===== config.mk =====
export PLATFORM = ihp-sg13g2
export DESIGN_NAME = swo_tx_arbiter
export DESIGN_NICKNAME = d
export VERILOG_FILES = /design/src/rtl/swo_tx_arbiter.sv
export SDC_FILE = /design/constraint.sdc
export NUM_CORES = 1
export LEC_CHECK = 0
export BUFFER_PORTS_ARGS = -buffer_cell sg13g2_buf_2
export CORE_ASPECT_RATIO = 1.25
export CORE_MARGIN = 25
export CORE_UTILIZATION = 50
export DETAILED_ROUTE_END_ITERATION = 8
export GPL_ROUTABILITY_DRIVEN = 0
export PLACE_DENSITY_LB_ADDON = 0.3
export SLEW_MARGIN = 20
export SYNTH_ARGS = -nofsm -noshare
export SYNTH_HDL_FRONTEND = slang
export SYNTH_SLANG_ARGS = --single-unit

===== constraint.sdc =====
create_clock -name clk -period 2 [get_ports clk]
set_clock_uncertainty 0.2 [all_clocks]
set_input_delay 0.5 -clock clk [delete_from_list [all_inputs] [get_ports clk]]
set_output_delay 0.5 -clock clk [all_outputs]
set_load 0.01 [all_outputs]

===== src/rtl/swo_tx_arbiter.sv =====
// rtl/swo_tx_arbiter.sv - SWO UART Tx sequencer sharing the transmitter between packed trace bytes and host bytes
// Optional build macro: SWO_TX_TIMEOUT_EN (abort WAIT_ACK after pTIMEOUT cycles, adds sticky tx_timeout output).
module swo_tx_arbiter #(
    parameter int unsigned pFIFO_AW = 3,
    parameter logic [15:0] pTIMEOUT = 16'd4095
) (
    input  logic        clk,
    input  logic        reset_n,
    input  logic        enable,
    input  logic        nib_valid,
    input  logic [3:0]  nib_data,
    input  logic        nib_sync,
    input  logic        host_req,
    input  logic [7:0]  host_data,
    output logic        host_ack,
    output logic        txd_syn,
    output logic [7:0]  txd_data,
    input  logic        txd_ack,
    output logic        fifo_full,
    output logic        overflow,
    input  logic        overflow_clr,
    output logic        busy,
    output logic [15:0] bytes_sent
`ifdef SWO_TX_TIMEOUT_EN
    ,
    output logic        tx_timeout
`endif
);

    localparam int unsigned DEPTH = 1 << pFIFO_AW;

    typedef enum logic [1:0] {
        S_IDLE = 2'd0,
        S_LOAD = 2'd1,
        S_WAIT = 2'd2
    } state_t;

    state_t            state_q;
    logic              half_q;
    logic [3:0]        low_q;
    logic [pFIFO_AW:0] wr_q;
    logic [pFIFO_AW:0] rd_q;
    logic [7:0]        mem_q [DEPTH];
    logic              overflow_q;
    logic              sel_host_q;
    logic              last_host_q;
    logic              txd_syn_q;
    logic              host_ack_q;
    logic [7:0]        txd_data_q;
    logic [15:0]       bytes_q;

    logic              push_req;
    logic              push_ok;
    logic              drop;
    logic              pop;
    logic              fifo_empty;
    logic              fifo_full_w;

    // FIFO status and push/pop decisions; a pop in the same cycle makes room for a push into a full FIFO
    always_comb begin
        fifo_empty  = (wr_q == rd_q);
        fifo_full_w = (wr_q[pFIFO_AW] != rd_q[pFIFO_AW]) &&
                      (wr_q[pFIFO_AW-1:0] == rd_q[pFIFO_AW-1:0]);
        push_req    = enable && nib_valid && half_q && !nib_sync;
        pop         = (state_q == S_LOAD) && !sel_host_q;
        push_ok     = push_req && (!fifo_full_w || pop);
        drop        = push_req && fifo_full_w && !pop;
    end

    // Nibble packer: first nibble is held as the low half, sync discards any partial byte
    always_ff @(posedge clk or negedge reset_n) begin
        if (!reset_n) begin
            half_q <= 1'b0;
            low_q  <= 4'h0;
        end else if (!enable) begin
            half_q <= 1'b0;
        end else if (nib_valid && (nib_sync || !half_q)) begin
            low_q  <= nib_data;
            half_q <= 1'b1;
        end else if (nib_valid || nib_sync) begin
            half_q <= 1'b0;
        end
    end

    // Trace FIFO pointers and sticky overflow; a drop beats a clear in the same cycle
    always_ff @(posedge clk or negedge reset_n) begin
        if (!reset_n) begin
            wr_q       <= '0;
            rd_q       <= '0;
            overflow_q <= 1'b0;
        end else begin
            if (push_ok) wr_q <= wr_q + 1'b1;
            if (pop)     rd_q <= rd_q + 1'b1;
            if (drop)              overflow_q <= 1'b1;
            else if (overflow_clr) overflow_q <= 1'b0;
        end
    end

    // FIFO storage, not reset: contents are only meaningful between the pointers
    always_ff @(posedge clk) begin
        if (push_ok) mem_q[wr_q[pFIFO_AW-1:0]] <= {nib_data, low_q};
    end

`ifdef SWO_TX_TIMEOUT_EN
    logic [15:0] tmo_q;
    logic        tx_timeout_q;
    assign tx_timeout = tx_timeout_q;
`else
    // pTIMEOUT only has meaning in the timeout build
    logic unused_timeout_param;
    assign unused_timeout_param = ^pTIMEOUT;
`endif

    // Transmit sequencer: round-robin grant, one-cycle load, then wait for the UART to finish
    always_ff @(posedge clk or negedge reset_n) begin
        if (!reset_n) begin
            state_q     <= S_IDLE;
            sel_host_q  <= 1'b0;
            last_host_q <= 1'b1;
            txd_syn_q   <= 1'b0;
            host_ack_q  <= 1'b0;
            txd_data_q  <= 8'h00;
            bytes_q     <= 16'h0000;
`ifdef SWO_TX_TIMEOUT_EN
            tmo_q        <= 16'h0000;
            tx_timeout_q <= 1'b0;
`endif
        end else begin
            txd_syn_q  <= 1'b0;
            host_ack_q <= 1'b0;
`ifdef SWO_TX_TIMEOUT_EN
            if (overflow_clr) tx_timeout_q <= 1'b0;
`endif
            case (state_q)
                S_IDLE: begin
                    if (enable && (host_req || !fifo_empty)) begin
                        sel_host_q <= host_req && (fifo_empty || !last_host_q);
                        state_q    <= S_LOAD;
                    end
                end
                S_LOAD: begin
                    // a host request withdrawn after the grant decision sends nothing
                    if (sel_host_q && !host_req) begin
                        state_q <= S_IDLE;
                    end else begin
                        txd_data_q <= sel_host_q ? host_data : mem_q[rd_q[pFIFO_AW-1:0]];
                        txd_syn_q  <= 1'b1;
                        host_ack_q <= sel_host_q;
                        state_q    <= S_WAIT;
`ifdef SWO_TX_TIMEOUT_EN
                        tmo_q      <= 16'h0000;
`endif
                    end
                end
                S_WAIT: begin
                    if (txd_ack) begin
                        bytes_q     <= bytes_q + 16'd1;
                        last_host_q <= sel_host_q;
                        state_q     <= S_IDLE;
                    end
`ifdef SWO_TX_TIMEOUT_EN
                    else if (tmo_q + 16'd1 == pTIMEOUT) begin
                        last_host_q  <= sel_host_q;
                        tx_timeout_q <= 1'b1;
                        state_q      <= S_IDLE;
                    end else begin
                        tmo_q <= tmo_q + 16'd1;
                    end
`endif
                end
                default: state_q <= S_IDLE;
            endcase
        end
    end

    assign host_ack   = host_ack_q;
    assign txd_syn    = txd_syn_q;
    assign txd_data   = txd_data_q;
    assign fifo_full  = fifo_full_w;
    assign overflow   = overflow_q;
    assign busy       = (state_q != S_IDLE);
    assign bytes_sent = bytes_q;

endmodule


== Yosys cells after proc, flatten, opt, wreduce, memory -nomap -nowiden ==
Memory sizes are Yosys's and may differ from the RTL's.
Index checks and enable logic that the tools add are counted.
Operators by class
  shift operators: 0
  $add $sub $neg: 3
  mux-type cells: 16
  equal/unequal tests: 8
  order comparisons: 0
  divide/modulo/power cells: 0
  reductions and logical operators: 33
  $mul: 0
  bitwise operators: 1
Operators with widths (number)
  $add 16x1->16 const B: 1
  $logic_and 1x1->1: 12
  $mux 1: 11
  $reduce_and 2->1: 5
  $add 4x1->4 const B: 2
  $logic_not 1->1: 8
  $mux 8: 1
  $mux 2: 3
  $pmux 2 s3: 1
  $logic_or 1x1->1: 5
  $eq 4x4->1: 1
  $ne 2x2->1 const B: 2
  $reduce_bool 2->1: 2
  $eq 3x3->1: 1
  $ne 3x1->1 const B: 1
  $eq 2x1->1 const B: 1
  $eq 2x2->1 const B: 1
  $logic_not 2->1: 1
  $ne 1x1->1: 1
  $not 1->1: 1
Word-level totals
  register bits after elaboration: 44
  input port bits: 20
  word-level logic and storage cells: 74
  bits in writable memories: 64
  output and inout port bits: 29
  bits in read-only memories: 0
  bits in latches: 0
  memories: 1
Memories
  mem_q: depth 8, width 8, read ports 1, clocked after Yosys merged registers in 0, wr ports 1, line 43  | logic [7:0] mem_q [DEPTH];

== Longest topological paths before layout ==
Gate-level depths: netlist of the first run.
  depth in word-level cells: 7
  mapped depth: 9
  gate-level depth less buffers: 5

== Worst setup path after synthesis of the first run ==
No wires, ideal clock.
  path kind: in2reg
  from: input port nib_sync
  to: memory mem_q[7][0]
  setup time: 0.119 ns
  path slack: 0.422 ns
  required time: 1.681 ns
  arrival: 1.258 ns
  path buffers: 1
  stages: 5
  path through: nand2b_2 -> buf_8 -> nor4_2 -> a221oi_1 -> a21o_1
Between the ends
  word-level cells in the longest chain between the ends: 5
RTL lines
  from (decl): line 12  | input logic nib_sync,
  $logic_not 1->1: line 64  | push_req = enable && nib_valid && half_q && !nib_sync;
  $logic_and 1x1->1: line 64
  $logic_and 1x1->1: line 66  | push_ok = push_req && (!fifo_full_w || pop);
  $mux 1: line 101  | if (push_ok) mem_q[wr_q[pFIFO_AW-1:0]] <= {nib_data, low_q};
  $mux 1 (implied by the code): line 101
  to (decl): line 43
No other way between the ends.

== Worst setup path in the final report of the first run ==
  from: register wr_q[0]
  to: output port fifo_full
Between the ends
  word-level cells in the longest chain between the ends: 2
RTL lines
  from (decl): line 41  | logic [pFIFO_AW:0] wr_q;
  from (signal assigned): line 92  | if (push_ok) wr_q <= wr_q + 1'b1;
  $eq 3x3->1: line 63  | (wr_q[pFIFO_AW-1:0] == rd_q[pFIFO_AW-1:0]);
  $logic_and 1x1->1: line 62  | fifo_full_w = (wr_q[pFIFO_AW] != rd_q[pFIFO_AW]) &&
  to (decl): line 19  | output logic fifo_full,
No other way between the ends.

==> results of run 1 <==
-- Yosys cell counts (2+ instances only) --
master	number	share of area
nand4_1	7	0.0069
buf_2	13	0.011
a221oi_1	72	0.095
nand3_1	9	0.0074
nand2b_2	2	0.0026
o21ai_1	8	0.0066
a21o_1	64	0.074
nand2_1	27	0.018
buf_8	11	0.023
and4_1	3	0.0039
dfrbpq_1	108	0.48
nor2b_1	10	0.0082
xor2_1	4	0.0053
nor2_1	82	0.054
mux2_1	5	0.0082
buf_4	12	0.016
buf_1	15	0.0099
and2_1	2	0.0016
or2_1	2	0.0016
mux4_1	16	0.055
xnor2_1	24	0.032
a21oi_1	8	0.0066
nand3b_1	2	0.0023
nor2_2	2	0.0020
inv_1	79	0.039
nor4_2	9	0.018
nand2b_1	7	0.0057
-- power by group through the flow --
stage	clock network (mW)	logic, mW	registers [mW]
global route	1.92	2.21	3.81
floorplan	0	1.59	3.71
detailed placement	0	2.00	3.79
global placement	0	1.96	3.77
finish	1.82	2.02	3.77
CTS	1.84	2.01	3.77
-- per-stage QoR --
step,std cells,area [um2]
after floorplan,675,11500
after global placement,759,11900
after detailed placement,761,12000
after CTS,782,12700
after global routing,782,12700
final,782,12700
-- cells by family (layout without fill, tap and decap cells) --
kind of cell,Yosys count,after routing
flip-flops,108,108
buffers and inverters,132,239
multiplexers,21,21
AO/OA/AOI/OAI,154,154
XOR/XNOR,28,28
other,1,64
AND/OR/NAND/NOR,168,168
-- final cells by class --
| cell class | instances | area [um2] | share of cell area |
|---|---|---|---|
| Inverter | 81 | 448 | 0.0352 |
| Clock inverter | 4 | 21.8 | 0.00171 |
| Sequential cell | 108 | 5290 | 0.416 |
| Clock buffer | 17 | 749 | 0.0589 |
| Multi-Input combinational cell | 371 | 4640 | 0.364 |
| Timing Repair Buffer | 137 | 1120 | 0.0878 |
| Tie cell | 64 | 464 | 0.0365 |
-- how the worst max path moves through the flow --
stage | start | endpoint | slack (ns) | cells past startpoint
after floorplan | nib_sync | mem_q[7][0] | 0.42 | 5
after global placement | nib_sync | mem_q[5][6] | 0.13 | 7
after detailed placement | nib_sync | mem_q[7][6] | 0.01 | 8
after CTS | wr_q[0] | fifo_full | 0.15 | 5
after global routing | wr_q[0] | fifo_full | 0.08 | 5
final | wr_q[0] | fifo_full | 0.17 | 5
-- metal layers --
layer   vias up  GRT usage  wire length, um
Metal5        -          0               40
Metal1     2526          -                -
Metal3      194      0.114             9460
Metal4        8    0.00400             1320
Metal2     2346      0.194            11300
-- worst max-delay path: stages, from the launching register on --
cell and delay, ns:
dfrbpq_1 0.26, xnor2_1 0.16, nand4_1 0.14, buf_4 0.14, inv_4 0.04, buf_2 0.08
-- flip-flops by register name (all words and copies together) (netlist names), 2 cells and up --
| signal | cells |
|---|---|
| mem_q | 64 |
| state_q | 2 |
| wr_q | 4 |
| rd_q | 4 |
| low_q | 4 |
| txd_data | 8 |
| bytes_sent | 16 |
==> results list, run 1 <==
* Outcome: finished, violations left
* Violations in the final reports: max-fanout violations
- After synthesis, the netlist uses 36 different library cells.
- Across all hold checks on the routed design, the worst slack comes to 0.0848 ns.
* Via count of the first global-routing pass: 5151
- Netlist Area Pre-Place: 11000 um2
- CTS placed an instance of buf_8 at the clock tree root.
* Clock buffer depth: 2
- Of the total synthesized cell area, the portion taken by AND, OR, NAND and NOR gates is 0.136.
* Start point of the worst min-delay path: bytes_sent[15]
* Period Utilization, post-route: 0.913
* Slew at the pin with the worst max-slew slack: 0.461 ns
- The first TritonRoute pass finished after 4 iterations.
- For this block, the via count after detailed routing is 5074.
* Part of the power in registers: 0.496
- I/O Buffers: 48
- Number of gates resized after CTS: 0
- The area growth from synthesis to layout is 15.3%.
* Pre-CTS worst setup slack: 0.00995 ns
- Sequential-to-total area share from yosys stat: 0.479
- Compound-cell area share of the yosys netlist: 0.184
- The critical path is of the reg2out type.
* Half-perimeter wire length after placement: 17500 um
- After clock tree synthesis, the flow added hold-fix buffers numbering 0.
* Number of routed nets with antenna violations: 0
* Detailed Route WL: 22100 um
- Maximum level of the CTS H-tree: 4
- For this block, the initial DRC count from the detailed router was 400.
- The share of total power dissipated in combinational logic is 0.265.
- Summed over all nets, the switching power comes to 1.95 mW.
* Worst hold path class: reg2reg
* Source-to-sink clock delay at the later pin of the worst-skew pair: 0.29 ns
- Switching power as a share of total power: 0.257
- Category of the worst setup path capture point: output port
- The total overflow left after global routing is 0.
- Setup slack closes at 0.173 ns.
- Worst min-delay path endpoint: bytes_sent[15]
* Post-synthesis xor/xnor area fraction: 0.0368
- Measured in cells, the most critical reg-to-reg path has a length of 8.
- The analysis attributes to cell leakage a power of 624 nW.
* Synthesized instance count: 612
- At the end of the flow the core is filled with cells to 0.591.
- In the layout the commonest cells are 108 x dfrbpq_1, 83 x inv_1, 82 x nor2_1, 78 x buf_1, 72 x a221oi_1.
- For this run, the post-layout net count is 800.
- In the synthesized netlist the dominant register cell turns out to be dfrbpq_1.
* Wire length of the first global-routing pass: 35000 um
* Initial antenna violation count: 0
* Max VDD drop: 11.6 mV
- Using the TritonRoute via totals, the vias-per-cell ratio works out to 6.49.
- Counting instances, the worst hold path has a depth of 1.
- Counting I/O delays and the setup requirement, the final critical path takes 1.83 ns.
- Total of flip-flops plus latches after synthesis: 108
- Synthesis warning total: 1
- Average cell area after synthesis: 18.0 um2
* Max-fanout violation count: 1
- The repair_antennas step left the layout with diodes totalling 0.
* Main combinational cell family by area after synthesis: compound AO/OA/AOI/OAI gates
* Setup total negative slack: 0 ns
- Total of fill cells in the finished design: 1132
- Tightest slew margin relative to the limit: 0.816
- For the worst setup path, the data required time is 1.30 ns.
- The number of failing hold endpoints at the final stage is 0.
* Clock tree from TritonCTS: built
- Max-cap violations: 0
- The internal portion of the total power is 5.65 mW.
- Pin placement for this block handled 49 I/O pins.
* Pwr Density: 597 nW/um2
* Mux cell area share after synthesis: 0.0634
- Total power of the final layout: 7.60 mW
- Worst Setup Start Kind: register
- The worst register-to-register path has a setup slack of 0.23 ns.
- Endpoint of the worst register-to-register path: mem_q[0][6]
* Wire length per cell: 28.3 um
- Clock-pin slew reported for the worst setup and hold paths after clock tree synthesis: 0.03 ns
- The final max-slew violation count is 0.
- For this floorplan the total number of well-tap instances is 0.
- For this configuration, the core starts out at a cell density of 0.513.
- Chip Width: 183 um
- Unrepaired setup endpoints after global routing: false
* Pin count of the biggest net entering global routing: 17
- Of all nets on the critical path, the largest fanout is 8.
* Final setup vio count: 0
* Cell row count: 43
- CTS sink cnt: 108
- The library cell used most frequently in the layout, excluding fill and tap cells, is dfrbpq_1.
- Total global-route track usage: 0.0757
* Arrival time of data at the critical path endpoint: 1.13 ns
- Floorplan die area: 39500 um2
- Standard cell core area: 21500 um2
* Fraction of layout cells with a size suffix above 1: 0.120
- In this run the critical register-to-register path is launched from wr_q[0].
- TritonCTS buffer count: 17
* DRC violations left: 0
* Die Y-Extent: 216 um
* Share of total power in the clock network: 0.239
* Total setup buffers inserted after CTS: 0
- Top achievable clock speed: 0.547 GHz
Note: power is estimated with default switching activity, not from simulation.
==> run 2, diff against run 1 <==
GPL_TIMING_DRIVEN = 0   (was default)
TNS_END_PERCENT = 50   (was default)
==> results list, run 2 (synthesis results as in run 1) <==
- Outcome: finished, violations left
- Violations in the final reports: max-fanout violations
- At the later pin of the worst-skew pair, clock insertion delay measures 0.29 ns.
- I/O Buffers: 48
- The initialized floorplan defines 43 standard-cell rows.
* I/O pin count: 49
* Post-route setup slack: 0.0831 ns
- Measured along the x axis, the die boundary spans 183 um.
* Largest driver fanout on the critical path: 8
- IR analysis of the VDD net gives a maximum drop of 10.6 mV.
- Highest-count cells in the layout ignoring fill and taps: 108 x dfrbpq_1, 83 x inv_1, 81 x nor2_1, 72 x a221oi_1, 67 x buf_1
- Of the total power, the clock network draws 0.228.
- Internal Pwr Total: 5.83 mW
* Clock tree from TritonCTS: built
- Tapcell Cnt: 0
- Top achievable clock speed: 0.522 GHz
- Part of the total power dissipated in combinational logic: 0.301
* Required time worst endpoint: 1.30 ns
* Fin cells: 801
- The via count of the first global-routing pass is 5152.
* Max-fanout violation count: 1
* Pwr Density: 605 nW/um2
- The final layout contains 819 nets.
- Counting the buffers created by CTS gives 17.
- Counting tap cells, the placed design contains a total of 778 instances.
- Grt total ovfl: 0
- Period Utilization, post-route: 0.958
- The die covers 39500 um2.
- In this run the deepest clock path goes through 2 buffers.
- In this run the number of H-tree levels came out at 4.
- Pre-CTS worst setup slack: -0.223 ns
- Part of the power in registers: 0.471
* Half-perimeter wire length after placement: 20700 um
- Total global-route track usage: 0.0886
- Setup violations remaining at the end of the flow were counted as 0.
- Initial antenna violation count: 0
- The first global-routing pass estimated 38900 um of wire.
- Internal reg-to-reg setup slack: 0.09 ns
- The final max-slew violation count came to 0.
- Post-layout minimum cycle time: 1.92 ns
- Initial Util: 0.513
* Switching power as a share of total power: 0.267
- Standard cell core area: 21500 um2
* CTS sink cnt: 108
- The analysis attributes to cell leakage a power of 614 nW.
- Die Y-Extent: 216 um
- Most common cell after layout, fill and taps aside: dfrbpq_1
* Wire length per cell: 32.8 um
- First DRT Iteration DRCs: 621
- STA puts the critical path data arrival time at 1.22 ns.
- The number of failing hold endpoints at the final stage is 0.
- Routed vias: 5398
- For this run, design rule violations remaining after detail routing come to 0.
- DP Area: 12300 um2
- For the pin with the worst max-slew slack, the measured transition is 0.500 ns.
- The count of nets left with antenna violations once routing finished came out at 0.
- Once layout is complete, the utilization of the core stands at 0.611.
* Pin count of the biggest net entering global routing: 17
- Flip-flop count of the largest register after layout: 64
- In the routed layout, each cell is associated on average with a via count of 6.74.
- Hold-fix buffers, CTS: 0
- Relative to the synthesized area, the layout overhead comes to 19.1%.
- The tree is rooted in a buf_8.
* Initial DRT Pass Iterations: 5
- Start-to-end type of the worst setup path: reg2out
* Category of the worst setup path capture point: output port
- Worst hold path class: reg2reg
* Number of diodes: 0
- Worst Setup Start Kind: register
- The design draws 7.96 mW.
- P_sw: 2.12 mW
- Clock-pin slew reported for the worst setup and hold paths after clock tree synthesis: 0.03 ns
- Of the cells placed in the final design, the portion with a size suffix greater than 1 is 0.156.
- Max-cap violations: 0
* Post-layout instance area: 13100 um2
- Tightest slew margin relative to the limit: 0.801
- Detailed Route WL: 26300 um
## run 2: routing by layer
metal	global-route usage	vias up	wire length [um]	share of wire
Metal1	-	2573	-	-
Metal2	0.232	2516	12900	0.49
Metal3	0.122	307	10600	0.40
Metal4	0.0135	2	2800	0.11
Metal5	0	-	7	0.00027
## run 2: area by class of cell
type / count / area (um2)
Fill cell: 1075 / 8380
Multi-Input combinational cell: 371 / 4640
Clock inverter: 4 / 21.8
Inverter: 81 / 448
Clock buffer: 17 / 749
Timing Repair Buffer: 105 / 873
Buffer: 51 / 660
Sequential cell: 108 / 5290
Tie cell: 64 / 464
## run 2: timing repair
action	4_1_cts	5_1_grt
gates resized for setup	4	4
pin swaps	0	3
setup buffers	0	2
setup endpoints to repair	43	17
endpoints found under the hold margin	0	0
## run 2: power by group through the flow
stage | clock (mW) | combinational [mW] | sequential [mW]
global placement | 0 | 2.13 | 3.75
global route | 1.93 | 2.58 | 3.79
CTS | 1.84 | 2.35 | 3.75
finish | 1.82 | 2.39 | 3.75
detailed placement | 0 | 2.32 | 3.77
floorplan | 0 | 1.59 | 3.71
## run 2: critical path, stage by stage, from the launching register on
cell      delay (ns)
dfrbpq_1        0.19
buf_8           0.07
buf_2           0.12
xnor2_1         0.13
nand4_1         0.15
buf_4           0.14
inv_4           0.04
buf_2           0.08
## run 2: path summary, 6_finish.rpt
check / startpoint / cells after the start / end
max in group asynchronous: reset_n / 5 / rd_q[1]
setup / recovery: wr_q[1] / 7 / fifo_full
min in group asynchronous: reset_n / 2 / low_q[1]
hold / removal: last_host_q / 2 / last_host_q
hold reg to reg: last_host_q / 2 / last_host_q
setup reg to reg: wr_q[1] / 12 / mem_q[3][7]
## run 2: per-stage QoR
stage	TNS, ns	hold WS, ns
finish	0	0.0878
global route	-0.00920	0.112
CTS	0	0.0952
detailed placement	-9.35	0.0865
global placement	0	0.0754
floorplan	0	0.0634
==> run 3, diff against run 2 <==
PLACE_DENSITY_LB_ADDON = 0.08   (was 0.3)
==> results list, run 3 (synthesis results as in run 1) <==
- Clock tree from TritonCTS: built
* Category of the worst setup path capture point: output port
- Internal reg-to-reg setup slack: 0.12 ns
- Number of routed nets with antenna violations: 0
* Chip Width: 183 um
- The max-fanout violation count is 1.
- Worst hold path class: reg2reg
- Clock Root Buffer: buf_8
- DRC violations left: 0
- Floorplan die area: 39500 um2
* Slew Viols, Final: 0
- Setup total negative slack: 0 ns
- Logic depth of the worst register-to-register path: 12
* Layout Area Growth over Synthesis: 19.0%
* Max-cap violations: 0
* Tightest slew margin relative to the limit: 0.794
* Part of the power in registers: 0.472
- Post-route setup slack: 0.0903 ns
* Detailed-route vias per instance: 6.55
* Fraction of layout cells with a size suffix above 1: 0.157
- The first global-routing pass estimated 38900 um of wire.
* Violations in the final reports: max-fanout violations
- Largest driver fanout on the critical path: 8
- For this design the static power due to leakage is 607 nW.
- Beginning of the worst register-to-register path: wr_q[1]
- Once layout is complete, the cells apart from fillers number 801.
* Share of total power in the clock network: 0.231
* Total power of the final layout: 7.94 mW
- IR analysis of the VDD net gives a maximum drop of 6.80 mV.
- P_sw: 2.11 mW
* TritonCTS buffer count: 17
* WHS Path Cells: 1
- For the pin with the worst max-slew slack, the measured transition is 0.516 ns.
- The first TritonRoute pass finished after 5 iterations.
* First DRT Iteration DRCs: 417
* Clock buffer depth: 2
* Detailed Route WL: 26000 um
* Pre-CTS worst setup slack: -0.244 ns
- The worst setup path is of the reg2out kind.
- Internal Pwr Total: 5.82 mW
- Routed vias: 5243
* Wire length per cell: 32.4 um
- Standard cell core area: 21500 um2
- Grt total ovfl: 0
* Die Y-Extent: 216 um
- The via count of the first global-routing pass came to 5278.
- Arrival time of data at the critical path endpoint: 1.21 ns
- Flip-flop count of the largest register after layout: 64
* Final setup vio count: 0
- Dividing the final minimum period by the clock period gives 0.955.
- Unrepaired setup endpoints after global routing: false
* Tapcell Cnt: 0
- I/O Buffers: 48
* Top achievable clock speed: 0.524 GHz
* I/O pin count: 49
- Clock-pin slew was measured on the worst setup and hold paths at 0.03 ns.
- Most common cell after layout, fill and taps aside: dfrbpq_1
* Initial antenna violation count: 0
- Maximum level of the CTS H-tree: 4
* Final net count: 819
- In this run the core area contains 43 standard-cell rows.
- Total global-route track usage: 0.0887
- Outcome: finished, violations left
- Part of the total power dissipated in combinational logic: 0.297
- For the finished layout, the period the worst path requires is 1.91 ns.
- Power spread over the standard cell area amounts to 604 nW/um2.
- Pin count of the biggest net entering global routing: 17
- For the worst-skew pair, the clock arrives at the later sink with an insertion delay of 0.30 ns.
- Once detailed placement completed, the half-perimeter wirelength came to 20600 um.
- Initial Util: 0.513
* Endpoint of the worst register-to-register path: mem_q[4][3]
* Final hold vios: 0
- For the worst setup path, the data required time is 1.30 ns.
- Placed Cells incl. Taps: 778
* Start point of the worst min-delay path: bytes_sent[15]
* Highest-count cells in the layout ignoring fill and taps: 108 x dfrbpq_1, 83 x inv_1, 81 x nor2_1, 72 x a221oi_1
- CTS sink cnt: 108
* Number of diodes: 0
- Worst Setup Start Kind: register
* Worst min-delay path endpoint: bytes_sent[15]
- Switching power as a share of total power: 0.266
## run 3: cell count changes in the layout (fill, tap and decap cells not counted)
cell	delta
buf_1	-1
buf_2	+1
buf_4	+1
buf_8	-1
## run 3: how the worst max path moves through the flow
stage          slack (ns)      from          end  depth (start not counted)
2_1_floorplan        0.42  nib_sync  mem_q[7][0]                          5
3_3_place_gp          0.1  nib_sync  mem_q[3][7]                          6
3_5_place_dp        -0.24  nib_sync  mem_q[2][7]                          9
4_1_cts             0.007   wr_q[1]    fifo_full                          7
5_1_grt             0.002   rd_q[2]    fifo_full                          7
6_report             0.09   rd_q[2]    fifo_full                          7
## run 3: through the flow
step / cell area (um2) / utilization / hold WS (ns)
finish: 13100 / 0.610 / 0.0849
global route: 13100 / 0.610 / 0.107
CTS: 13100 / 0.609 / 0.0852
detailed placement: 12300 / 0.573 / 0.0743
global placement: 11900 / 0.554 / 0.0731
floorplan: 11500 / - / 0.0634
## run 3: critical path, cell delays in order (launching register included)
cell and delay (ns):
dfrbpq_1 0.19, buf_8 0.08, buf_4 0.13, xnor2_1 0.11, nand4_1 0.14, buf_4 0.13, inv_4 0.04, buf_2 0.08
## run 3: cell type report
type / count / area [um2]
clock inverter: 4 / 21.8
multi-input combinational: 371 / 4640
timing repair buffer: 105 / 865
buffer: 51 / 660
fill: 1120 / 8390
sequential: 108 / 5290
tie: 64 / 464
clock buffer: 17 / 749
inverter: 81 / 448
## run 3: what timing repair did
item	in CTS	in global routing
hold buffers	0	0
pin swaps	0	2
gates resized for setup	5	2
endpoints found under the setup margin	43	44
setup buffers	0	2
gates cloned	0	0
## run 3: per-layer routing
metal | track usage | wire length, um | up-vias | share of wire
Metal1 | - | - | 2563 | -
Metal2 | 0.228 | 13000 | 2412 | 0.50
Metal3 | 0.126 | 10300 | 268 | 0.40
Metal4 | 0.0135 | 2690 | 0 | 0.10
Metal5 | 0 | 0 | - | 0
## run 3: power by group through the flow
stage               registers (mW)  clock network, mW  logic (mW)
global placement              3.76                  0        2.14
finish                        3.75               1.83        2.36
detailed placement            3.77                  0        2.32
CTS                           3.74               1.86        2.34
floorplan                     3.71                  0        1.59
global route                  3.78               1.94        2.56
